This design was run with a modified .lib file in place of the original IHP SG13G2 PDK's. Gate delays, capacitances and power were changed (see the excerpt below), so these are not the results of the original IHP SG13G2. The PDK's .lef, .gds and wire RC files are unchanged.

==> config.mk <==
export PLATFORM = ihp-sg13g2
export DESIGN_NAME = game_ctrl
export DESIGN_NICKNAME = d
export VERILOG_FILES = /design/src/rtl/game_pkg.sv /design/src/rtl/game_lfsr.sv /design/src/rtl/game_ctrl.sv
export SDC_FILE = /design/constraint.sdc
export NUM_CORES = 1
export LEC_CHECK = 0
export BUFFER_PORTS_ARGS = -buffer_cell sg13g2_buf_4
export CORE_MARGIN = 20
export CORE_UTILIZATION = 55
export DETAILED_ROUTE_END_ITERATION = 16
export LIB_FILES = /design/modified/sg13g2_stdcell_typ_1p20V_25C.lib
export PLACE_DENSITY = 0.84
export SYNTH_ARGS = -nofsm -noshare
export SYNTH_HDL_FRONTEND = slang
export SYNTH_HIERARCHICAL = 1
export SYNTH_SLANG_ARGS = --single-unit
==> constraint.sdc <==
create_clock -name clk_i -period 4.3 [get_ports clk_i]
set_input_delay 0.43 -clock clk_i [delete_from_list [all_inputs] [get_ports clk_i]]
set_output_delay 0.43 -clock clk_i [all_outputs]
set_load 0.01 [all_outputs]
==> src/rtl/game_pkg.sv <==
// game_pkg: shared types and constants for the symbol-matching game.
// Holds the FSM state enum and the LFSR width, seed and tap mask.
package game_pkg;

    localparam int LFSR_W = 16;
    localparam logic [LFSR_W-1:0] LFSR_SEED = 16'hACE1;
    // x^16 + x^14 + x^13 + x^11 + 1 -> bits 15, 13, 12, 10
    localparam logic [LFSR_W-1:0] LFSR_TAPS = 16'hB400;

    typedef enum logic [1:0] {
        IDLE,
        LOAD,
        PLAY,
        RESULT
    } state_e;

    function automatic logic lfsr_fb(input logic [LFSR_W-1:0] v);
        return ^(v & LFSR_TAPS);
    endfunction

endpackage

==> src/rtl/game_lfsr.sv <==
// game_lfsr: free-running 16-bit Fibonacci LFSR, seeded on reset.
// Ports: clk_i, s_rst_n_i (sync, active-low), lfsr_o (current state).
module game_lfsr
    import game_pkg::*;
(
    input  logic              clk_i,
    input  logic              s_rst_n_i,
    output logic [LFSR_W-1:0] lfsr_o
);

    always_ff @(posedge clk_i) begin
        if (!s_rst_n_i) begin
            lfsr_o <= LFSR_SEED;
        end else begin
            lfsr_o <= {lfsr_o[LFSR_W-2:0], lfsr_fb(lfsr_o)};
        end
    end

endmodule

==> src/rtl/game_ctrl.sv <==
// game_ctrl: round sequencer - draws symbols, times rounds, judges guesses,
// tracks score/lives and reports the outcome.
// Ports: clk_i, s_rst_n_i (sync, active-low), start_i, guess_i,
//   guess_valid_i in; current_symbol_o, user_in_game_o,
//   user_win_nlost_o, score_o out (all registered).
// Option: GAME_CTRL_SPEEDUP_EN shrinks the round limit by 1/8 per hit,
//   floored at MIN_ROUND_TICKS.
module game_ctrl
    import game_pkg::*;
#(
    parameter int SYMBOL_W        = 8,
    parameter int ROUND_TICKS     = 25000000,
    parameter int MIN_ROUND_TICKS = 6250000,
    parameter int RESULT_TICKS    = 50000000,
    parameter int WIN_SCORE       = 8,
    parameter int LIVES           = 3
) (
    input  logic                         clk_i,
    input  logic                         s_rst_n_i,
    input  logic                         start_i,
    input  logic [SYMBOL_W-1:0]          guess_i,
    input  logic                         guess_valid_i,
    output logic [SYMBOL_W-1:0]          current_symbol_o,
    output logic                         user_in_game_o,
    output logic                         user_win_nlost_o,
    output logic [$clog2(WIN_SCORE+1)-1:0] score_o
);

    localparam int LIM_MAX = (MIN_ROUND_TICKS > ROUND_TICKS)
                           ? MIN_ROUND_TICKS : ROUND_TICKS;
    localparam int SCORE_W = $clog2(WIN_SCORE + 1);
    localparam int LIVES_W = $clog2(LIVES + 1);
    localparam int RND_W   = $clog2(LIM_MAX + 1);
    localparam int RES_W   = $clog2(RESULT_TICKS + 1);

    state_e              state;
    logic [LFSR_W-1:0]   lfsr;
    logic [LIVES_W-1:0]  lives;
    logic [RND_W-1:0]    round_limit;
    logic [RND_W-1:0]    rnd_cnt;
    logic [RES_W-1:0]    res_cnt;

    logic [SYMBOL_W-1:0] new_sym;
    logic [SCORE_W-1:0]  score_inc;
    logic [LIVES_W-1:0]  lives_dec;
    logic [RND_W-1:0]    lim_next;
    logic                timeout;
    logic                hit;
    logic                miss;
    logic                unused_lfsr;

    game_lfsr u_lfsr (
        .clk_i     (clk_i),
        .s_rst_n_i (s_rst_n_i),
        .lfsr_o    (lfsr)
    );

    assign unused_lfsr = ^lfsr;

    // Zero is reserved for "no symbol", so a zero draw becomes 1.
    assign new_sym = (lfsr[SYMBOL_W-1:0] == '0)
                   ? SYMBOL_W'(1) : lfsr[SYMBOL_W-1:0];

    assign score_inc = score_o + SCORE_W'(1);
    assign lives_dec = lives - LIVES_W'(1);
    assign timeout   = (rnd_cnt == round_limit - RND_W'(1));
    // A guess arriving on the timeout cycle takes precedence.
    assign hit  = guess_valid_i && (guess_i == current_symbol_o);
    assign miss = (guess_valid_i && !hit) || (!guess_valid_i && timeout);

`ifdef GAME_CTRL_SPEEDUP_EN
    logic [RND_W-1:0] lim_dec;
    assign lim_dec  = round_limit - (round_limit >> 3);
    assign lim_next = (lim_dec < RND_W'(MIN_ROUND_TICKS))
                    ? RND_W'(MIN_ROUND_TICKS) : lim_dec;
`else
    assign lim_next = round_limit;
`endif

    always_ff @(posedge clk_i) begin
        if (!s_rst_n_i) begin
            state            <= IDLE;
            current_symbol_o <= '0;
            user_in_game_o   <= 1'b0;
            user_win_nlost_o <= 1'b0;
            score_o          <= '0;
            lives            <= '0;
            round_limit      <= RND_W'(ROUND_TICKS);
            rnd_cnt          <= '0;
            res_cnt          <= '0;
        end else begin
            unique case (state)
                IDLE: begin
                    if (start_i) begin
                        state            <= LOAD;
                        score_o          <= '0;
                        lives            <= LIVES_W'(LIVES);
                        round_limit      <= RND_W'(ROUND_TICKS);
                        user_win_nlost_o <= 1'b0;
                        user_in_game_o   <= 1'b1;
                    end
                end
                LOAD: begin
                    current_symbol_o <= new_sym;
                    rnd_cnt          <= '0;
                    state            <= PLAY;
                end
                PLAY: begin
                    rnd_cnt <= rnd_cnt + RND_W'(1);
                    unique case (1'b1)
                        hit: begin
                            score_o     <= score_inc;
                            round_limit <= lim_next;
                            if (score_inc == SCORE_W'(WIN_SCORE)) begin
                                state            <= RESULT;
                                user_win_nlost_o <= 1'b1;
                                user_in_game_o   <= 1'b0;
                                current_symbol_o <= '0;
                                res_cnt          <= '0;
                            end else begin
                                state <= LOAD;
                            end
                        end
                        miss: begin
                            lives <= lives_dec;
                            if (lives_dec == '0) begin
                                state            <= RESULT;
                                user_win_nlost_o <= 1'b0;
                                user_in_game_o   <= 1'b0;
                                current_symbol_o <= '0;
                                res_cnt          <= '0;
                            end else begin
                                state <= LOAD;
                            end
                        end
                        default: ;
                    endcase
                end
                RESULT: begin
                    if (res_cnt == RES_W'(RESULT_TICKS - 1)) begin
                        state <= IDLE;
                    end else begin
                        res_cnt <= res_cnt + RES_W'(1);
                    end
                end
                default: state <= IDLE;
            endcase
        end
    end

endmodule
==> ihp-sg13g2_excerpts/config.mk <==
# Some lines of ihp-sg13g2/config.mk
# A value set with ?= is a default, which the design's own settings replace.
export DONT_USE_CELLS += \
sg13g2_lgcp_1 \
sg13g2_sighold \
sg13g2_slgcp_1 \
sg13g2_dfrbp_2
export IO_PLACER_V ?= Metal2
export IO_PLACER_H ?= Metal3
export CORE_MARGIN ?= 17.5
export PLACE_DENSITY ?= 0.65
export MIN_ROUTING_LAYER    ?= Metal2
export MAX_ROUTING_LAYER    ?= Metal5
==> ihp-sg13g2_excerpts/tech.lef <==
# Some lines of ihp-sg13g2/lef/sg13g2_tech.lef
LAYER Metal2
  TYPE ROUTING ;
  DIRECTION VERTICAL ;
  PITCH 0.48 ;
  WIDTH 0.20 ;
END Metal2
LAYER Metal3
  TYPE ROUTING ;
  DIRECTION HORIZONTAL ;
  PITCH 0.42 ;
  WIDTH 0.20 ;
END Metal3
LAYER Metal4
  TYPE ROUTING ;
  DIRECTION VERTICAL ;
  PITCH 0.48 ;
  WIDTH 0.20 ;
END Metal4
LAYER Metal5
  TYPE ROUTING ;
  DIRECTION HORIZONTAL ;
  PITCH 0.42 ;
  WIDTH 0.20 ;
END Metal5
# Some lines of ihp-sg13g2/lef/sg13g2_stdcell.lef
SITE CoreSite
  CLASS CORE ;
  SIZE 0.48 BY 3.78 ;
END CoreSite
==> ihp-sg13g2_excerpts/setRC.tcl <==
# Some lines of ihp-sg13g2/setRC.tcl
# Resistance in kohm and capacitance in pF, per um of wire. Final timing uses extracted values instead.
set_layer_rc -layer Metal2 -resistance 2.53519E-03 -capacitance 1.69121E-04
set_layer_rc -layer Metal3 -resistance 1.54329E-03 -capacitance 1.82832E-04
set_layer_rc -layer Metal4 -resistance 6.31424E-04 -capacitance 1.66454E-04
set_layer_rc -layer Metal5 -resistance 6.84051E-04 -capacitance 8.57431E-05
set_wire_rc -signal -resistance 2.07259E-03 -capacitance 1.73072E-04
set_wire_rc -clock -resistance 2.48603E-03 -capacitance 1.44812E-04
==> ihp-sg13g2_excerpts/modified/cells.lib <==
/* modified .lib (not the original values) */
/* An excerpt, not the whole library; the values are the modified ones that the flow read. It holds,
   for a selection of cell families, the type with the most instances after synthesis of run 1. It
   also covers part of the worst setup path after layout of run 1. Delay tables are given for some
   arcs of that path, cut to the rows and columns near its slews and loads. Further tables are
   examples, with their first few index points only. Everything else is left out. */
/* /design/modified/sg13g2_stdcell_typ_1p20V_25C.lib (modified) */
library (sg13g2_stdcell_typ_1p20V_25C) {
  delay_model : table_lookup;
  capacitive_load_unit (1,pf);
  leakage_power_unit : "1pW";
  time_unit : "1ns";
  voltage_unit : "1V";
  nom_voltage : 1.2;
  power_lut_template (POWER_7x7ds1) {
    variable_1 : input_transition_time;
    variable_2 : total_output_net_capacitance;
  }
  lu_table_template (TIMING_DELAY_7x7ds1) {
    variable_1 : input_net_transition;
    variable_2 : total_output_net_capacitance;
  }
  power_lut_template (passive_POWER_7x1ds1) {
    variable_1 : input_transition_time;
  }
  cell (sg13g2_a21oi_1) {
    area : 9.072;
    cell_leakage_power : 74.41;
    pin (Y) {
      direction : "output";
      function : "!((A1*A2)+B1)";
      timing () {
        related_pin : "A2";
        timing_sense : negative_unate;
        timing_type : combinational;
        cell_fall (TIMING_DELAY_7x7ds1) {
          index_1 ("0.0966, 0.174");
          index_2 ("0.001, 0.0234");
          values ( \
            "0.0696242, 0.16856", \
            "0.0877977, 0.199606" \
          );
        }
      }
    }
    pin (A1) {
      direction : "input";
      capacitance : 0.00259197;
      rise_capacitance : 0.00256789;
      fall_capacitance : 0.00261605;
    }
    pin (A2) {
      direction : "input";
      capacitance : 0.00262256;
      rise_capacitance : 0.00266241;
      fall_capacitance : 0.00258272;
    }
    pin (B1) {
      direction : "input";
      capacitance : 0.00247533;
      rise_capacitance : 0.00253597;
      fall_capacitance : 0.0024147;
    }
  }
  cell (sg13g2_and2_1) {
    area : 9.072;
    cell_leakage_power : 92.1987;
    pin (X) {
      direction : "output";
      function : "(A*B)";
    }
    pin (A) {
      direction : "input";
      capacitance : 0.00302565;
      rise_capacitance : 0.0030278;
      fall_capacitance : 0.00302348;
    }
    pin (B) {
      direction : "input";
      capacitance : 0.00301798;
      rise_capacitance : 0.0030815;
      fall_capacitance : 0.00295446;
    }
  }
  cell (sg13g2_and3_1) {
    area : 12.7008;
    pin (X) {
      direction : "output";
      function : "(A*B*C)";
      timing () {
        related_pin : "C";
        timing_sense : positive_unate;
        timing_type : combinational;
        cell_fall (TIMING_DELAY_7x7ds1) {
          index_1 ("0.3294, 0.6408, 1.263");
          index_2 ("0.001, 0.0234");
          values ( \
            "0.247615, 0.339853", \
            "0.323886, 0.42673", \
            "0.41655, 0.536986" \
          );
        }
      }
    }
    pin (A) {
      direction : "input";
      capacitance : 0.00301751;
      rise_capacitance : 0.00300903;
      fall_capacitance : 0.00302597;
    }
    pin (B) {
      direction : "input";
      capacitance : 0.00299215;
      rise_capacitance : 0.00304227;
      fall_capacitance : 0.00294203;
    }
    pin (C) {
      direction : "input";
      capacitance : 0.00300175;
      rise_capacitance : 0.00306617;
      fall_capacitance : 0.00293734;
    }
  }
  cell (sg13g2_buf_1) {
    area : 7.2576;
    cell_leakage_power : 101.492;
    pin (X) {
      direction : "output";
      function : "A";
      timing () {
        related_pin : "A";
        timing_sense : positive_unate;
        timing_type : combinational;
        cell_fall (TIMING_DELAY_7x7ds1) {
          index_1 ("0.0186, 0.0966, 0.174");
          index_2 ("0.0234, 0.039, 0.0648");
          values ( \
            "0.182336, 0.241288, 0.338284", \
            "0.24021, 0.299274, 0.396347", \
            "0.276254, 0.335502, 0.432834" \
          );
        }
      }
    }
    pin (A) {
      direction : "input";
      capacitance : 0.00194652;
      rise_capacitance : 0.00197175;
      fall_capacitance : 0.00192128;
    }
  }
  cell (sg13g2_dfrbpq_1) {
    area : 48.9888;
    cell_leakage_power : 454.359;
    pin (Q) {
      direction : "output";
      function : "IQ";
      timing () {
        related_pin : "CLK";
        timing_sense : non_unate;
        timing_type : rising_edge;
        cell_rise (TIMING_DELAY_7x7ds1) {
          index_1 ("0.0186, 0.0966");
          index_2 ("0.001, 0.0234");
          values ( \
            "0.168817, 0.23928", \
            "0.209394, 0.280478" \
          );
        }
      }
    }
    pin (CLK) {
      direction : "input";
      capacitance : 0.00224344;
      rise_capacitance : 0.00240517;
      fall_capacitance : 0.00205475;
      internal_power () {
        rise_power (passive_POWER_7x1ds1) {
          index_1 ("0.0186, 0.0966, 0.174");
          values ( \
            "0.00938978, 0.00906142, 0.00908386" \
          );
        }
      }
    }
    pin (D) {
      direction : "input";
      capacitance : 0.00114989;
      rise_capacitance : 0.00114172;
      fall_capacitance : 0.00115807;
    }
    pin (RESET_B) {
      direction : "input";
      capacitance : 0.00412019;
      rise_capacitance : 0.00412824;
      fall_capacitance : 0.00411349;
    }
    ff (IQ,IQN) {
      clear : "RESET_B'";
      clocked_on : "CLK";
      next_state : "D";
    }
  }
  cell (sg13g2_inv_1) {
    area : 5.4432;
    cell_leakage_power : 47.2524;
    pin (Y) {
      direction : "output";
      function : "!(A)";
      timing () {
        related_pin : "A";
        timing_sense : negative_unate;
        timing_type : combinational;
        cell_rise (TIMING_DELAY_7x7ds1) {
          index_1 ("0.0186, 0.0966, 0.174");
          index_2 ("0.001, 0.0234, 0.039");
          values ( \
            "0.0201534, 0.083199, 0.125574", \
            "0.0390367, 0.124831, 0.168895", \
            "0.0484701, 0.157809, 0.207012" \
          );
        }
      }
    }
    pin (A) {
      direction : "input";
      capacitance : 0.00332624;
      rise_capacitance : 0.00338627;
      fall_capacitance : 0.00326622;
    }
  }
  cell (sg13g2_mux2_1) {
    area : 18.144;
    cell_leakage_power : 189.681;
    pin (X) {
      direction : "output";
      function : "(!S*A0)+(S*A1)";
      timing () {
        related_pin : "A0";
        timing_sense : positive_unate;
        timing_type : combinational;
        cell_rise (TIMING_DELAY_7x7ds1) {
          index_1 ("0.0186, 0.0966");
          index_2 ("0.001, 0.0234");
          values ( \
            "0.136084, 0.257728", \
            "0.197257, 0.319473" \
          );
        }
      }
    }
    pin (A0) {
      direction : "input";
      capacitance : 0.00286397;
      rise_capacitance : 0.0029077;
      fall_capacitance : 0.00282022;
    }
    pin (A1) {
      direction : "input";
      capacitance : 0.00297115;
      rise_capacitance : 0.00301471;
      fall_capacitance : 0.00292759;
    }
    pin (S) {
      direction : "input";
      capacitance : 0.00520182;
      rise_capacitance : 0.00524949;
      fall_capacitance : 0.00515415;
    }
  }
  cell (sg13g2_nand2_1) {
    area : 7.2576;
    cell_leakage_power : 56.8719;
    pin (Y) {
      direction : "output";
      function : "!(A*B)";
      internal_power () {
        related_pin : "B";
        rise_power (POWER_7x7ds1) {
          index_1 ("0.0186, 0.0966, 0.174");
          index_2 ("0.001, 0.0234, 0.039");
          values ( \
            "0.00186061, 0.00200133, 0.00197779", \
            "0.0017151, 0.00187149, 0.00187645", \
            "0.00182606, 0.00181267, 0.00184806" \
          );
        }
      }
    }
    pin (A) {
      direction : "input";
      capacitance : 0.00259734;
      rise_capacitance : 0.00263488;
      fall_capacitance : 0.0025598;
    }
    pin (B) {
      direction : "input";
      capacitance : 0.00268031;
      rise_capacitance : 0.00278643;
      fall_capacitance : 0.00257418;
    }
  }
  cell (sg13g2_nand4_1) {
    area : 10.8864;
    pin (Y) {
      direction : "output";
      function : "!(A*B*C*D)";
      timing () {
        related_pin : "B";
        timing_sense : negative_unate;
        timing_type : combinational;
        cell_fall (TIMING_DELAY_7x7ds1) {
          index_1 ("0.0966, 0.174, 0.3294");
          index_2 ("0.0234, 0.039");
          values ( \
            "0.351531, 0.505199", \
            "0.389494, 0.544291", \
            "0.458535, 0.619794" \
          );
        }
      }
    }
    pin (A) {
      direction : "input";
      capacitance : 0.00258393;
      rise_capacitance : 0.00261222;
      fall_capacitance : 0.00255562;
    }
    pin (B) {
      direction : "input";
      capacitance : 0.00270931;
      rise_capacitance : 0.00279628;
      fall_capacitance : 0.00262232;
    }
    pin (C) {
      direction : "input";
      capacitance : 0.00272616;
      rise_capacitance : 0.00282458;
      fall_capacitance : 0.00262775;
    }
    pin (D) {
      direction : "input";
      capacitance : 0.00269941;
      rise_capacitance : 0.00280914;
      fall_capacitance : 0.00258968;
    }
  }
  cell (sg13g2_nor2_1) {
    area : 7.2576;
    cell_leakage_power : 97.8497;
    pin (Y) {
      direction : "output";
      function : "!(A+B)";
    }
    pin (A) {
      direction : "input";
      capacitance : 0.00276702;
      rise_capacitance : 0.00274108;
      fall_capacitance : 0.00279295;
    }
    pin (B) {
      direction : "input";
      capacitance : 0.00265634;
      rise_capacitance : 0.00272342;
      fall_capacitance : 0.00258926;
    }
  }
  cell (sg13g2_nor4_2) {
    area : 21.7728;
    pin (Y) {
      direction : "output";
      function : "!(A+B+C+D)";
      timing () {
        related_pin : "C";
        timing_sense : negative_unate;
        timing_type : combinational;
        cell_rise (TIMING_DELAY_7x7ds1) {
          index_1 ("0.0966, 0.174, 0.3294");
          index_2 ("0.001, 0.0468");
          values ( \
            "0.166989, 0.569312", \
            "0.190066, 0.60453", \
            "0.223165, 0.67589" \
          );
        }
      }
    }
    pin (A) {
      direction : "input";
      capacitance : 0.00524058;
      rise_capacitance : 0.00518004;
      fall_capacitance : 0.00530111;
    }
    pin (B) {
      direction : "input";
      capacitance : 0.00520262;
      rise_capacitance : 0.00518683;
      fall_capacitance : 0.00521839;
    }
    pin (C) {
      direction : "input";
      capacitance : 0.00516157;
      rise_capacitance : 0.00518714;
      fall_capacitance : 0.00513601;
    }
    pin (D) {
      direction : "input";
      capacitance : 0.00503591;
      rise_capacitance : 0.005204;
      fall_capacitance : 0.00486783;
    }
  }
  cell (sg13g2_o21ai_1) {
    area : 9.072;
    cell_leakage_power : 98.7792;
    pin (Y) {
      direction : "output";
      function : "!((A1+A2)*B1)";
      timing () {
        related_pin : "A1";
        timing_sense : negative_unate;
        timing_type : combinational;
        cell_rise (TIMING_DELAY_7x7ds1) {
          index_1 ("0.0966, 0.174, 0.3294");
          index_2 ("0.001, 0.0234");
          values ( \
            "0.168766, 0.453177", \
            "0.201575, 0.502264", \
            "0.248119, 0.592102" \
          );
        }
      }
      internal_power () {
        related_pin : "B1";
        rise_power (POWER_7x7ds1) {
          index_1 ("0.0186, 0.0966, 0.174");
          index_2 ("0.001, 0.0234");
          values ( \
            "0.0014327, 0.00186716", \
            "0.00130295, 0.00166749", \
            "0.00142839, 0.00154511" \
          );
        }
      }
    }
    pin (A1) {
      direction : "input";
      capacitance : 0.00323669;
      rise_capacitance : 0.00332561;
      fall_capacitance : 0.00314776;
    }
    pin (A2) {
      direction : "input";
      capacitance : 0.00320698;
      rise_capacitance : 0.00338644;
      fall_capacitance : 0.00302751;
    }
    pin (B1) {
      direction : "input";
      capacitance : 0.00308124;
      rise_capacitance : 0.00316764;
      fall_capacitance : 0.00299485;
    }
  }
  cell (sg13g2_or3_1) {
    area : 12.7008;
    cell_leakage_power : 151.185;
    pin (X) {
      direction : "output";
      function : "(A+B+C)";
      timing () {
        related_pin : "A";
        timing_sense : positive_unate;
        timing_type : combinational;
        cell_fall (TIMING_DELAY_7x7ds1) {
          index_1 ("0.0186, 0.0966");
          index_2 ("0.0234, 0.039");
          values ( \
            "0.237016, 0.280191", \
            "0.267982, 0.311564" \
          );
        }
      }
    }
    pin (A) {
      direction : "input";
      capacitance : 0.00280177;
      rise_capacitance : 0.00281319;
      fall_capacitance : 0.00279035;
    }
    pin (B) {
      direction : "input";
      capacitance : 0.00272984;
      rise_capacitance : 0.00276953;
      fall_capacitance : 0.00269015;
    }
    pin (C) {
      direction : "input";
      capacitance : 0.00259533;
      rise_capacitance : 0.00269934;
      fall_capacitance : 0.00249132;
    }
  }
  cell (sg13g2_tiehi) {
    area : 7.2576;
    cell_leakage_power : 70.26;
    pin (L_HI) {
      direction : "output";
      function : "1";
    }
  }
  cell (sg13g2_xor2_1) {
    area : 14.5152;
    cell_leakage_power : 190.362;
    pin (X) {
      direction : "output";
      function : "(A^B)";
      timing () {
        related_pin : "A";
        timing_sense : non_unate;
        timing_type : combinational;
        cell_rise (TIMING_DELAY_7x7ds1) {
          index_1 ("0.0186, 0.0966");
          index_2 ("0.001, 0.0234");
          values ( \
            "0.0845657, 0.27456", \
            "0.125769, 0.322224" \
          );
        }
      }
    }
    pin (A) {
      direction : "input";
      capacitance : 0.00597508;
      rise_capacitance : 0.0060462;
      fall_capacitance : 0.00590396;
    }
    pin (B) {
      direction : "input";
      capacitance : 0.00534103;
      rise_capacitance : 0.00542544;
      fall_capacitance : 0.00525663;
    }
  }
}
# results with the modified .lib
# --- Word level (Yosys, flattened, before mapping) ---
# Cells that the tools add are included.
word_totals:
  regBits: 85
  output_inout_bits: 14
  input_bits: 12
classes:
  eq_ne: 15
  n_reduce_logical: 19
  addsub: 4
  n_mux: 32
op_table:
  columns: ["cell", "n"]
  rows:
  - ["$pmux W26 S2", 2]
  - ["$mux W26", 3]
  - ["$pmux W25 S2", 1]
  - ["$pmux W8 S2", 2]
  - ["$add A26 B1 Y26 const B", 1]
  - ["$eq A26 B26 Y1 const B", 1]
  - ["$add A25 B1 Y25 const B", 1]
  - ["$eq A25 B25 Y1 const B", 1]
  - ["$mux W8", 3]
  - ["$reduce_xor A16 Y1", 1]
  - ["$mux W2", 6]
  - ["$ne A2 B2 Y1 const B", 5]
  - ["$reduce_and A5 Y1", 2]
  - ["$ne A3 B3 Y1 const B", 3]
  - ["$reduce_and A3 Y1", 3]
  - ["$eq A8 B8 Y1", 1]
  - ["$logic_not A8 Y1", 1]
  - ["$mux W4", 2]
  - ["$pmux W1 S2", 4]
  - ["$pmux W2 S2", 2]
  - ["$pmux W2 S4", 1]
  - ["$pmux W4 S2", 1]
  - ["$reduce_bool A2 Y1", 3]
  - ["$mux W1", 5]
  - ["other kinds (10)", 15]

# --- Logic depth before layout (Yosys ltp) ---
# Gate-level depths: netlist of run 1.
depth:
  depth_word: 7
  ltp_mapped: 11
  depth_no_buf: 7

# --- Modules after synthesis ---
# Netlist of run 1, hierarchy kept.
by_module_without_submodules:
  columns: ["mod", "instances", "area_each_um2", "cells_each"]
  rows:
  - ["game_ctrl", 1, 8122.4, 531]
  - ["game_lfsr", 1, 1025.1, 38]

# --- Least setup slack after synthesis of run 1 ---
# No wires, ideal clock.
synth_path:
  kind: "input-to-reg"
  start: "input port guess_i[4]"
  end: "register current_symbol_o[0]"
  arrival_time_ns: 2.240
  setup_time_ns: 0.151
  setup_slack_ns: 1.910
  path_stages: 10
  n_path_buf: 3
  required_time_ns: 4.149
  path_cell_list: "xor2_1 > nor4_2 > and3_1 > buf_8 > mux2_1 > a21o_2 > buf_8 > nand2b_2 > buf_8 > o21ai_1"
synth_between:
  elab_chain_len: 7
synth_lines:
  columns: ["item", "line", "source"]
  rows:
  - ["start, declared", "game_ctrl.sv:21", "input logic [SYMBOL_W-1:0] guess_i,"]
  - ["$eq A8 B8 Y1 (*)", "game_ctrl.sv:68", "assign hit = guess_valid_i && (guess_i == current_symbol_o);"]
  - ["$logic_and A1 B1 Y1 (*)", "game_ctrl.sv:68", null]
  - ["$logic_not A1 Y1", "game_ctrl.sv:69", "assign miss = (guess_valid_i && !hit) || (!guess_valid_i && timeout);"]
  - ["$logic_and A1 B1 Y1", "game_ctrl.sv:69", null]
  - ["$logic_or A1 B1 Y1", "game_ctrl.sv:69", null]
  - ["$pmux W8 S2 or $ne A3 B3 Y1 (tied branches)", null, null]
  - ["$pmux W8 S2 or $reduce_and A4 Y1 (tied branches)", null, null]
  - ["end signal, assigned", "game_ctrl.sv:104", "current_symbol_o <= new_sym;"]
  - ["end, declared", "game_ctrl.sv:23", "output logic [SYMBOL_W-1:0] current_symbol_o,"]
# Every way passes the cells marked *; elsewhere a longest branch is shown, timed or not.
# A chain may end at the register's enable or synchronous reset.

# --- Worst setup path in the final report of run 1 ---
layout_path:
  start: "register rnd_cnt[11]"
  end: "register res_cnt[19]"
layout_between:
  elab_chain_len: 5
layout_lines:
  columns: ["item", "line", "source"]
  rows:
  - ["start, declared", "game_ctrl.sv:40", "logic [RND_W-1:0] rnd_cnt;"]
  - ["start signal, assigned", "game_ctrl.sv:109", "rnd_cnt <= rnd_cnt + RND_W'(1);"]
  - ["$eq A25 B25 Y1 (*)", "game_ctrl.sv:66", "assign timeout = (rnd_cnt == round_limit - RND_W'(1));"]
  - ["$logic_and A1 B1 Y1 (*)", "game_ctrl.sv:69", null]
  - ["$logic_or A1 B1 Y1 (*)", "game_ctrl.sv:69", null]
  - ["$pmux W26 S2 or $ne A3 B3 Y1 (tied branches)", null, null]
  - ["$pmux W26 S2 or $reduce_and A5 Y1 (tied branches)", null, null]
  - ["end signal, assigned", "game_ctrl.sv:143", "res_cnt <= res_cnt + RES_W'(1);"]
  - ["end, declared", "game_ctrl.sv:41", "logic [RES_W-1:0] res_cnt;"]
# Marks and branches as above.

# --- Cells and area after synthesis of run 1, for the excerpt's cell types ---
synth_cell_usage:
  columns: ["cell", "n", "area_um2"]
  rows:
  - ["dfrbpq_1", 85, 4164.0]
  - ["nand2_1", 48, 348.4]
  - ["o21ai_1", 47, 426.4]
  - ["nor2_1", 47, 341.1]
  - ["a21oi_1", 34, 308.4]
  - ["inv_1", 24, 130.6]
  - ["and2_1", 21, 190.5]
  - ["buf_1", 20, 145.2]
  - ["nand4_1", 18, 196.0]
  - ["xor2_1", 14, 203.2]
  - ["mux2_1", 12, 217.7]
  - ["or3_1", 10, 127.0]
  - ["and3_1", 6, 76.2]
  - ["nor4_2", 3, 65.3]
  - ["tiehi", 2, 14.5]
  - ["types not in the excerpt (24)", 178, 2192.9]
  - ["total", 569, 9147.5]

# --- Cell delays on the worst setup path of the routed design of run 1 ---
# Loads are pin plus wire capacitance. Wire resistance can move a delay away from a plain table lookup.
layout_path_start:
  kind: "reg-to-reg"
  launch_clk_at_ns: 0.5803
layout_arcs:
  columns: ["cell", "pins", "edges", "wire_delay_in_ns", "input_transition_ns", "fanout", "output_load_pF", "cell_delay_ns"]
  rows:
  - ["dfrbpq_1", "CLK to Q", "rise to rise", 0.0000, 0.0647, 6, 0.0212, 0.2564]
  - ["nand4_1", "A to Y", "rise to fall", 0.0001, 0.1005, 2, 0.0136, 0.2364]
  - ["nor4_2", "C to Y", "fall to rise", 0.0002, 0.2285, 1, 0.0090, 0.2766]
  - ["nand4_1", "B to Y", "rise to fall", 0.0002, 0.2233, 5, 0.0261, 0.4386]
  - ["and3_1", "C to X", "fall to fall", 0.0006, 0.3981, 1, 0.0043, 0.2782]
  - ["or3_1", "A to X", "fall to fall", 0.0000, 0.0520, 8, 0.0324, 0.2751]
  - ["buf_1", "A to X", "fall to fall", 0.0006, 0.1369, 7, 0.0358, 0.3053]
  - ["o21ai_1", "A1 to Y", "fall to rise", 0.0008, 0.1972, 1, 0.0039, 0.2489]
  - ["a21oi_1", "A2 to Y", "rise to fall", 0.0000, 0.1617, 1, 0.0033, 0.0962]
layout_capture:
  arrival_time_ns: 2.9945
  required_time_ns: 4.7540
  setup_slack_ns: 1.7595

# results with the modified .lib
==> impl_results.md, run 1 <==
* Crit path capture: res_cnt[19]
* Finished layout cell area at 10100 µm²
* Final worst-path cycle share at 0.591
* Status: finished with violations
* Placed wire-length estimate at approximately 11000 µm
* Final Hold Vio Count at 0
* Area of the multi-input gates at 4060 µm²
* Sequential area share after synthesis at 0.455
* Leading cell type by number of instances after synthesis: dfrbpq_1
* Synth Area per Inst at approximately 16 µm²
* Postcts setup bufs at 0
* Register bit total from synthesis at 85
* Final nets at approximately 690
* Vias in the first global route at a little under 4000
* Core area at between 15000 and 20000 µm²
* Ranking of synthesized cells by area: dfrbpq_1, o21ai_1, buf_8, nand2_1, nor2_1
* H-tree depth at 4
* CP Launch Type: register
* CTS Buf Count at 17
* CTS tree: done
* Hold buffers post-CTS at 0
* First-pass GRT wire length at roughly 24000 µm
* HP Class: in -> reg
* Final setup fails at 0
* Global-route usage over all layers at 0.0702
* Clock skew at 0.0127 ns
* Hold slack final at about 0.12 ns
* Synth cell types at 39
* CP cell instances: nand4_1 -> nor4_2 -> nand4_1 -> and3_1 -> or3_1 -> buf_1 -> o21ai_1 -> a21oi_1
* Initial DRT Pass Iterations at 4
* Largest net degree at the start of global routing at 17
* Xor/xnor share of the synthesized area at 0.0317
* Clock root buffer: buf_4
* RSZ-0062 raised after global routing: no
* Tap Count at 0
* Routed wire per std cell at around 21 µm
* Area grow syn2layout at 9.86%
* Proportion of synthesized area in mux cells at 0.0238
* CP max FO at 8
* Initial antenna violation count at 0
* CTS resizes at 0
* Relative slew slack at 0.800
* Max-fanout violation count at 1
* ANT nets after route at 0
* CP peak stage delay at about 0.44 ns
* Final Wtd Congestion at 0.453
* Max-cap viol count at 0
* Max Root-Sink Buffers at 2
* Area post-placement at 9560 µm²
* Worst-path clk slew at ~0.060 ns
* Total gr overflow at 0
* Synth Flop Type: dfrbpq_1
* CP Launch Point: rnd_cnt[11]
* Final Critical Period at 2.54 ns
* Pins over their slew limit at 0
* P_leak at approximately 470 nW
* Vias/cell at around 6
* Complex-gate fraction of the synthesized area at 0.111
* Synth warn at 4
* Share of cells above drive strength 1 at 0.105
* Port buffer count at 25
* Initial Utilization at 0.570
* Reg-to-Reg Start: rnd_cnt[11]
* Crit path required time at 4.75 ns
* Post-Syn Area at 9150 µm²
* Final wirelength at between 10000 and 15000 µm
* Area of the die at roughly 29000 µm²
* Ports at 26
* Die Wd at around 170 µm
* Via count at a little over 4000
* Reg2reg end: res_cnt[19]
* TNS Setup at 0 ns
* Worst Tran Pin Value at between 0.5 and 0.6 ns
* Ant. Diodes at 0
* PD cells at around 170 nW/µm²
* DR iter-0 viols at between 300 and 400
* FF/Latch Area at between 4000 and 5000 µm²
* DRC viols at 0
* Largest family of logic cells by synthesized area: simple AND/OR/NAND/NOR gates
* Simple-gate portion of the synthesized area at 0.277
* Worst skew pair latency at slightly below 0.6 ns
* Post-Synthesis Cells at 569
* Die height at between 150 and 200 µm
* Most instantiated cells after synthesis: dfrbpq_1, nand2_1, nor2_1, o21ai_1, nand3_1
* R2R setup slack at roughly 1.8 ns
* Filler cells at between 800 and 900
* Failing checks: fanout limit
* Share of the synthesized area in the top cell type at 0.455
* # clock sinks at 85
* VDD IR max at 0.00216 V
* Crit end category: register
* R2R cell count at 8
* WS Path Type: reg -> reg
* CP arrival at 2.99 ns
* F_max at ~390 MHz
* Synth area leader: dfrbpq_1
* Slowest-stage cell, CP: nand4_1
* Worst path most repeated cell: nand4_1
* Row count at 33
## per-layer routing
layer   up-vias  GRT usage  wire length (µm)
Metal5        -          0                 0
Metal4        0          0               693
Metal3      145     0.0933              5280
Metal2     1812      0.201              8230
Metal1     2149          -                 -
## cells in the final DEF (no fill, tap or decap), types with 3 or more instances in the layout
| cell | count |
|---|---|
| nor4_2 | 3 |
| nor2_1 | 47 |
| nor2_2 | 4 |
| and2_1 | 21 |
| or2_1 | 9 |
| nand3_1 | 37 |
| and4_2 | 4 |
| nand2_1 | 48 |
| tiehi | 85 |
| a21oi_1 | 34 |
| and4_1 | 3 |
| buf_2 | 11 |
| o21ai_1 | 47 |
| buf_4 | 26 |
| nor4_1 | 3 |
| nor3_2 | 4 |
| nor3_1 | 8 |
| nand4_1 | 18 |
| and3_1 | 6 |
| nor2b_1 | 14 |
| inv_1 | 24 |
| a21o_1 | 3 |
| xor2_1 | 14 |
| buf_8 | 16 |
| dfrbpq_1 | 85 |
| or3_1 | 10 |
| mux2_1 | 12 |
| xnor2_1 | 6 |
| nand3b_1 | 7 |
| buf_1 | 30 |
| a22oi_1 | 18 |
| nand2b_1 | 20 |
## through the flow
| stage | util | worst slack [ns] | power, W | cells |
|---|---|---|---|---|
| 3_3_place_gp | 0.596 | 1.80 | 0.00104 | 657 |
| 2_1_floorplan | - | 1.91 | 0.00103 | 652 |
| 4_1_cts | 0.626 | 1.79 | 0.00168 | 685 |
| 3_5_place_dp | 0.596 | 1.72 | 0.00105 | 657 |
| 6_report | 0.626 | 1.76 | 0.00167 | 685 |
| 5_1_grt | 0.626 | 1.51 | 0.00172 | 685 |
## flip-flops by register name (all words and copies together) (netlist names)
signal,count
current_symbol_o,8
lives,2
res_cnt,26
rnd_cnt,25
score_o,4
state,2
u_lfsr/lfsr_o,16
user_in_game_o,1
user_win_nlost_o,1
## report_power, final
part,internal [W],switching [W]
registers,0.000918,0.0000113
clock network,0.000456,0.000183
logic,0.0000432,0.0000577
total,0.00142,0.000252
## worst min path at each step
| stage | from | cells past startpoint | endpoint |
|---|---|---|---|
| finish | s_rst_n_i | 2 | u_lfsr/lfsr_o[13] |
| global route | s_rst_n_i | 2 | u_lfsr/lfsr_o[13] |
| CTS | s_rst_n_i | 2 | u_lfsr/lfsr_o[13] |
| detailed placement | u_lfsr/lfsr_o[14] | 1 | u_lfsr/lfsr_o[15] |
| global placement | u_lfsr/lfsr_o[9] | 1 | u_lfsr/lfsr_o[10] |
| floorplan | u_lfsr/lfsr_o[9] | 1 | u_lfsr/lfsr_o[10] |
## critical path, delay by kind of cell, from the launching register on
family                 cells  cell delay (ns)
and+or+nand+nor            5             1.52
buffers and inverters      1             0.31
DFF                        1             0.26
AOI/OAI and AO/OA          2             0.35
## cell families after synthesis
group | Yosys count
compound gates | 105
xor+xnor | 20
buf+inv | 75
flops | 85
mux | 12
other cells | 2
simple gates | 270
## layout make-up
type	instances	share of cell area
multi-input cells	407	0.404
repair buffers	55	0.0578
tie cells	85	0.0614
flip-flops and latches	85	0.414
inverters	25	0.0137
clock buffers	28	0.0489
No activity file was read; power rests on OpenSTA's default activity.
==> run 2: changes to the inputs <==
==> constraint.sdc (replaced) <==
create_clock -name clk_i -period 2.4 [get_ports clk_i]
set_input_delay 0.24 -clock clk_i [delete_from_list [all_inputs] [get_ports clk_i]]
set_output_delay 0.24 -clock clk_i [all_outputs]
set_load 0.01 [all_outputs]
# results with the modified .lib
==> impl_results.md, run 2 (synthesis gave the netlist of run 1 again) <==
* Initial DRT Pass Iterations at 4 (unchanged)
* Hold depth at 4 (+2)
* FF/Latch Area at 4160 µm² (unchanged)
* Final Critical Period at 2.25 ns (-0.291 ns)
* P_sw at 0.000447 W (+77%)
* CTS tree: done
* TNS Setup at 0 ns (unchanged)
* Routed wire per std cell at 20.5 µm (-1.3%)
* Row count at 33 (unchanged)
* Share of cells above drive strength 1 at 0.111 (+0.00632)
* Largest Register: res_cnt
* CTS Buf Count at 17 (unchanged)
* Max-cap viol count at 0 (unchanged)
* # clock sinks at 85 (unchanged)
* Crit path max-delay family: simple AND/OR/NAND/NOR gates
* WS Path Type: reg -> reg
* Area of the die at 28600 µm² (unchanged)
* CP cell instances: nand4_1 -> buf_2 -> nor4_2 -> nand4_1 -> nor3_2 -> nand2_1 -> xor2_1 -> o21ai_1
* Worst Tran Pin Value at 0.424 ns (-0.0784 ns)
* Worst path most repeated cell: nand4_1
* Internal at 0.00254 W (+79%)
* CP arrival at 2.66 ns (-0.33 ns)
* Crit end category: register
* Die Wd at 169 µm (unchanged)
* R2R cell count at 8 (unchanged)
* Switching Fraction at 0.149 (-0.00153)
* Ports at 26 (unchanged)
* Max Root-Sink Buffers at 2 (unchanged)
* F_max at 445 MHz (+13%)
* Failing checks: fanout limit
* DR top layer: Metal4
* Final Hold Vio Count at 0 (unchanged)
* Global-route usage over all layers at 0.0687 (-0.00150)
* First-pass GRT wire length at 23100 µm (-2.9%)
* Post-route insts no fill at 709 (+3.5%)
* Final wirelength at 14500 µm (+2.2%)
* Die height at 169 µm (unchanged)
* Via count at 4132 (+0.63%)
* Max reg flops at 26 (unchanged)
* Post-Place Worst Slack at 0.0987 ns (-1.62 ns)
* Metal3 WL at 5390 µm (+2.0%)
* Initial Utilization at 0.570 (unchanged)
* CP peak stage delay at 0.35 ns (-0.09 ns)
* Ant. Diodes at 0 (unchanged)
* H-tree depth at 4 (unchanged)
* Core area at 16000 µm² (unchanged)
* CP max FO at 6 (-2)
* Area of the multi-input gates at 4060 µm² (unchanged)
* CP Launch Type: register
* Final Wtd Congestion at 0.453 (unchanged)
* Status: finished with violations
* Hold Path Origin: start_i
* Placed wire-length estimate at 11000 µm (+1.5%)
* Reg-to-Reg Start: res_cnt[0]
* Total gr overflow at 0 (unchanged)
* Filler cells at 786 (-4.1%)
* Final worst slack at 0.150 ns (-1.61 ns)
* End of the worst hold path: user_win_nlost_o
* Initial antenna violation count at 0 (unchanged)
* RSZ-0062 raised after global routing: no
* Metal2 WL at 8570 µm (+4.2%)
* Clock skew at 0.00594 ns (-0.00672 ns)
* ANT nets after route at 0 (unchanged)
* Max-fanout violation count at 1 (unchanged)
* Cell Count Post-Placement at 662 (+0.76%)
* DR iter-0 viols at 239 (-22%)
* VDD IR max at 0.00576 V (+170%)
* P_leak at 468 nW (-1.5%)
* Worst skew pair latency at 0.58 ns (about the same)
* Final worst-path cycle share at 0.937 (+0.347)
* Final setup fails at 0 (unchanged)
* Final nets at 712 (+3.5%)
* Slowest-stage cell, CP: nor4_2
* R2R setup slack at 0.15 ns (-1.61 ns)
* Top Registers: res_cnt x26, rnd_cnt x25, u_lfsr/lfsr_o x16
* Clock root buffer: buf_4
* Sequential Power Share at 0.558 (about the same)
* Clock group share of total power at 0.382 (about the same)
* Worst-path clk slew at 0.07 ns (about the same)
* Tap Count at 0 (unchanged)
* Vias in the first global route at 3835 (-3.5%)
* DR WL Metal4 at 550 µm (-21%)
* Commonest cells after routing, fill and taps aside: dfrbpq_1, tiehi, nand2_1, o21ai_1, nor2_1
* Relative slew slack at 0.831 (+0.0313)
* Vias/cell at 5.83 (-2.8%)
* Buf/Inv on CP at 1 (unchanged)
* Area grow syn2layout at 12.0%
* Pins over their slew limit at 0 (unchanged)
* Reg2reg end: res_cnt[25]
* Largest net degree at the start of global routing at 17 (unchanged)
* PD cells at 292 nW/µm² (+76%)
* HP Class: in -> reg
* Port buffer count at 25 (unchanged)
* Comb power frac at 0.061 (about the same)
* DRC viols at 0 (unchanged)
* Crit path required time at 2.82 ns (-1.93 ns)
[run 2: cell count changes in the layout (fill, tap and decap cells not counted)]
| cell | change |
|---|---|
| buf_1 | +16 |
| buf_2 | +7 |
| dlygate4sd3_1 | +1 |
[run 2: worst min-delay path, cell delays in order]
cell      delay [ns]
buf_4           0.10
nand2b_1        0.08
a21oi_1         0.07
nor2_1          0.08
[run 2: how the worst max path moves through the flow]
stage / from / end / cells after the start
3_3_place_gp: guess_i[4] / current_symbol_o[5] / 8
3_5_place_dp: state[1] / rnd_cnt[18] / 7
5_1_grt: rnd_cnt[0] / rnd_cnt[21] / 8
2_1_floorplan: current_symbol_o[4] / current_symbol_o[0] / 10
6_report: res_cnt[0] / res_cnt[25] / 8
4_1_cts: state[1] / rnd_cnt[18] / 7
[run 2: routing by layer]
metal / track usage / vias up
Metal5: 0 / -
Metal4: 0.000482 / 0
Metal3: 0.0934 / 104
Metal2: 0.193 / 1837
Metal1: - / 2191
[run 2: stage by stage]
step / util / hold slack (ns) / area, µm² / total power (W)
3_3_place_gp: 0.598 / 0.296 / 9600 / 0.00187
5_1_grt: 0.639 / 0.0328 / 10200 / 0.00308
4_1_cts: 0.630 / 0.0544 / 10100 / 0.00300
2_1_floorplan: - / 0.284 / 9750 / 0.00184
3_5_place_dp: 0.598 / 0.303 / 9600 / 0.00187
6_report: 0.639 / 0.0687 / 10200 / 0.00299
[run 2: cell type report]
type                            count  area share
Multi-Input combinational cell    407       0.396
Inverter                           25      0.0135
Sequential cell                    85       0.406
Tie cell                           85      0.0602
Timing Repair Buffer               79      0.0758
Clock buffer                       28      0.0480
[run 2: power groups by stage]
stage	combinational, W	clock (W)	sequential (W)
after detailed placement	0.000175	0	0.00170
after CTS	0.000177	0.00116	0.00167
after floorplan	0.000154	0	0.00169
after global routing	0.000201	0.00121	0.00167
final	0.000181	0.00114	0.00167
after global placement	0.000171	0	0.00170
[run 2: what timing repair did]
item | 4_1_cts | 5_1_grt
setup buffers | 0 | 18
gates resized for setup | 0 | 3
setup endpoints to repair | 0 | 20
hold buffers | 1 | 0
endpoints found under the hold margin | 8 | 0
==> run 3: changes to the inputs <==
--- a/config.mk
+++ b/config.mk
@@ -5,12 +5,12 @@
 export SDC_FILE = /design/constraint.sdc
 export NUM_CORES = 1
 export LEC_CHECK = 0
-export BUFFER_PORTS_ARGS = -buffer_cell sg13g2_buf_4
 export CORE_MARGIN = 20
 export CORE_UTILIZATION = 55
 export DETAILED_ROUTE_END_ITERATION = 16
+export DONT_BUFFER_PORTS = 1
 export LIB_FILES = /design/modified/sg13g2_stdcell_typ_1p20V_25C.lib
-export PLACE_DENSITY = 0.84
+export PLACE_DENSITY = 0.82
 export SYNTH_ARGS = -nofsm -noshare
 export SYNTH_HDL_FRONTEND = slang
 export SYNTH_HIERARCHICAL = 1
# results with the modified .lib
==> impl_results.md, run 3 (synthesis gave the netlist of run 1 again) <==
* Max-fanout violation count at 1 (unchanged)
* Initial Utilization at 0.570 (unchanged)
* Die Wd at 169 µm (unchanged)
* Worst-path clk slew at 0.07 ns (about the same)
* Area of the die at 28600 µm² (unchanged)
* Clock skew at 0.00599 ns (+0.0000515 ns)
* Crit path required time at 2.80 ns (-0.02 ns)
* Hold Path Origin: guess_valid_i
* Initial DRT Pass Iterations at 4 (unchanged)
* Relative slew slack at 0.813 (-0.0177)
* H-tree depth at 4 (unchanged)
* Final wirelength at 14600 µm (+0.47%)
* Worst Tran Pin Value at 0.468 ns (+0.0445 ns)
* Reg2reg end: res_cnt[3]
* R2R setup slack at 0.16 ns (about the same)
* Status: finished with violations
* Failing checks: fanout limit
* Total power at 0.00298 W (-0.43%)
* Top Registers: res_cnt x26, rnd_cnt x25, u_lfsr/lfsr_o x16
* Filler cells at 825 (+5.0%)
* R2R cell count at 8 (unchanged)
* F_max at 447 MHz (+0.60%)
* CTS tree: done
* Pins over their slew limit at 0 (unchanged)
* Final Critical Period at 2.24 ns (-0.0135 ns)
* Cell Count Post-Placement at 637 (-3.8%)
* # clock sinks at 85 (unchanged)
* Crit end category: register
* Final Wtd Congestion at 0.463 (+2.3%)
* Final setup fails at 0 (unchanged)
* Core area at 16000 µm² (unchanged)
* HP Class: in -> reg
* CTS Buf Count at 17 (unchanged)
* Hold slack final at 0.0321 ns (-0.0366 ns)
* Reg-to-Reg Start: res_cnt[20]
* Vias/cell at 6.01 (+3.1%)
* Max-cap viol count at 0 (unchanged)
* Largest net degree at the start of global routing at 33 (+16)
* CP Launch Type: register
* Routed wire per std cell at 21.6 µm (+5.4%)
* Worst skew pair latency at 0.57 ns (about the same)
* VDD IR max at 0.00273 V (-53%)
* Row count at 33 (unchanged)
* End of the worst hold path: res_cnt[5]
* WS Path Type: reg -> reg
* Clock root buffer: buf_4
* Largest Register: res_cnt
* Placed wire-length estimate at 10900 µm (-0.30%)
* Initial antenna violation count at 0 (unchanged)
* Hold depth at 4 (unchanged)
* Area grow syn2layout at 7.56%
* Post-route insts no fill at 676 (-4.7%)
* Total gr overflow at 0 (unchanged)
* First-pass GRT wire length at 23400 µm (+1.5%)
* Tap Count at 0 (unchanged)
* Max reg flops at 26 (unchanged)
* DR iter-0 viols at 212 (-11%)
* CP arrival at 2.64 ns (-0.02 ns)
* Final Hold Vio Count at 0 (unchanged)
* Max Root-Sink Buffers at 2 (unchanged)
* ANT nets after route at 0 (unchanged)
* Port buffer count at 0 (-100%)
* Die height at 169 µm (unchanged)
* DRC viols at 0 (unchanged)
* Commonest cells after routing, fill and taps aside: dfrbpq_1, tiehi, nand2_1, o21ai_1, nor2_1
* P_leak at 487 nW (+4.1%)
* Final nets at 679 (-4.6%)
* CP max FO at 7 (+1)
* PD cells at 302 nW/µm² (+3.7%)
* Ports at 26 (unchanged)
* Global-route usage over all layers at 0.0697 (+0.000975)
* TNS Setup at 0 ns (unchanged)
* Share of cells above drive strength 1 at 0.0769 (-0.0345)
* Final worst-path cycle share at 0.932 (-0.00561)
* Via count at 4061 (-1.7%)
* RSZ-0062 raised after global routing: yes
* Finished layout cell area at 9840 µm² (-4.0%)
* Ant. Diodes at 0 (unchanged)
* Area post-placement at 9230 µm² (-3.8%)
* Vias in the first global route at 3812 (-0.60%)
-- run 3: per-layer routing --
metal   wire length (µm)  global-route usage  vias to the layer above
Metal1                 -                   -                     2133
Metal2              8200               0.192                     1785
Metal3              5590              0.0981                      143
Metal4               785                   0                        0
Metal5                 0                   0                        -
-- run 3: report_power, final --
group / internal (W) / switching, W
registers: 0.00164 / 0.0000219
logic: 0.0000607 / 0.000101
clock network: 0.000816 / 0.000332
total: 0.00252 / 0.000454
-- run 3: worst max path at each step --
stage	start	slack, ns	cells after the start	end
floorplan	current_symbol_o[4]	0.19	10	current_symbol_o[0]
global placement	res_cnt[1]	0.24	8	res_cnt[6]
detailed placement	state[1]	0.12	6	rnd_cnt[15]
CTS	current_symbol_o[2]	0.09	8	res_cnt[11]
global route	current_symbol_o[4]	-0.02	8	res_cnt[3]
finish	res_cnt[20]	0.16	8	res_cnt[3]
-- run 3: cell type report --
type	instances	area [µm²]	area share
flip-flops and latches	85	4160	0.423
multi-input cells	407	4070	0.414
clock buffers	28	492	0.0500
repair buffers	46	359	0.0365
inverters	25	138	0.0140
tie cells	85	617	0.0627
-- run 3: metrics by stage --
step / setup WS (ns) / utilization
after global placement: 0.243 / 0.575
after floorplan: 0.185 / -
after CTS: 0.0939 / 0.608
after detailed placement: 0.121 / 0.575
after global routing: -0.0221 / 0.613
final: 0.164 / 0.613
-- run 3: worst max-delay path: stages (launching register included) --
cell	delay, ns
dfrbpq_1	0.26
and4_1	0.35
and2_1	0.20
nand4_1	0.19
o21ai_1	0.29
or3_1	0.25
buf_2	0.26
a21oi_1	0.06
o21ai_1	0.20
-- run 3: what timing repair did --
item	in CTS	in global routing
resized for setup	0	3
setup endpoints to repair	0	12
hold endpoints to repair	38	0
setup buffers	0	4
hold buffers	2	0
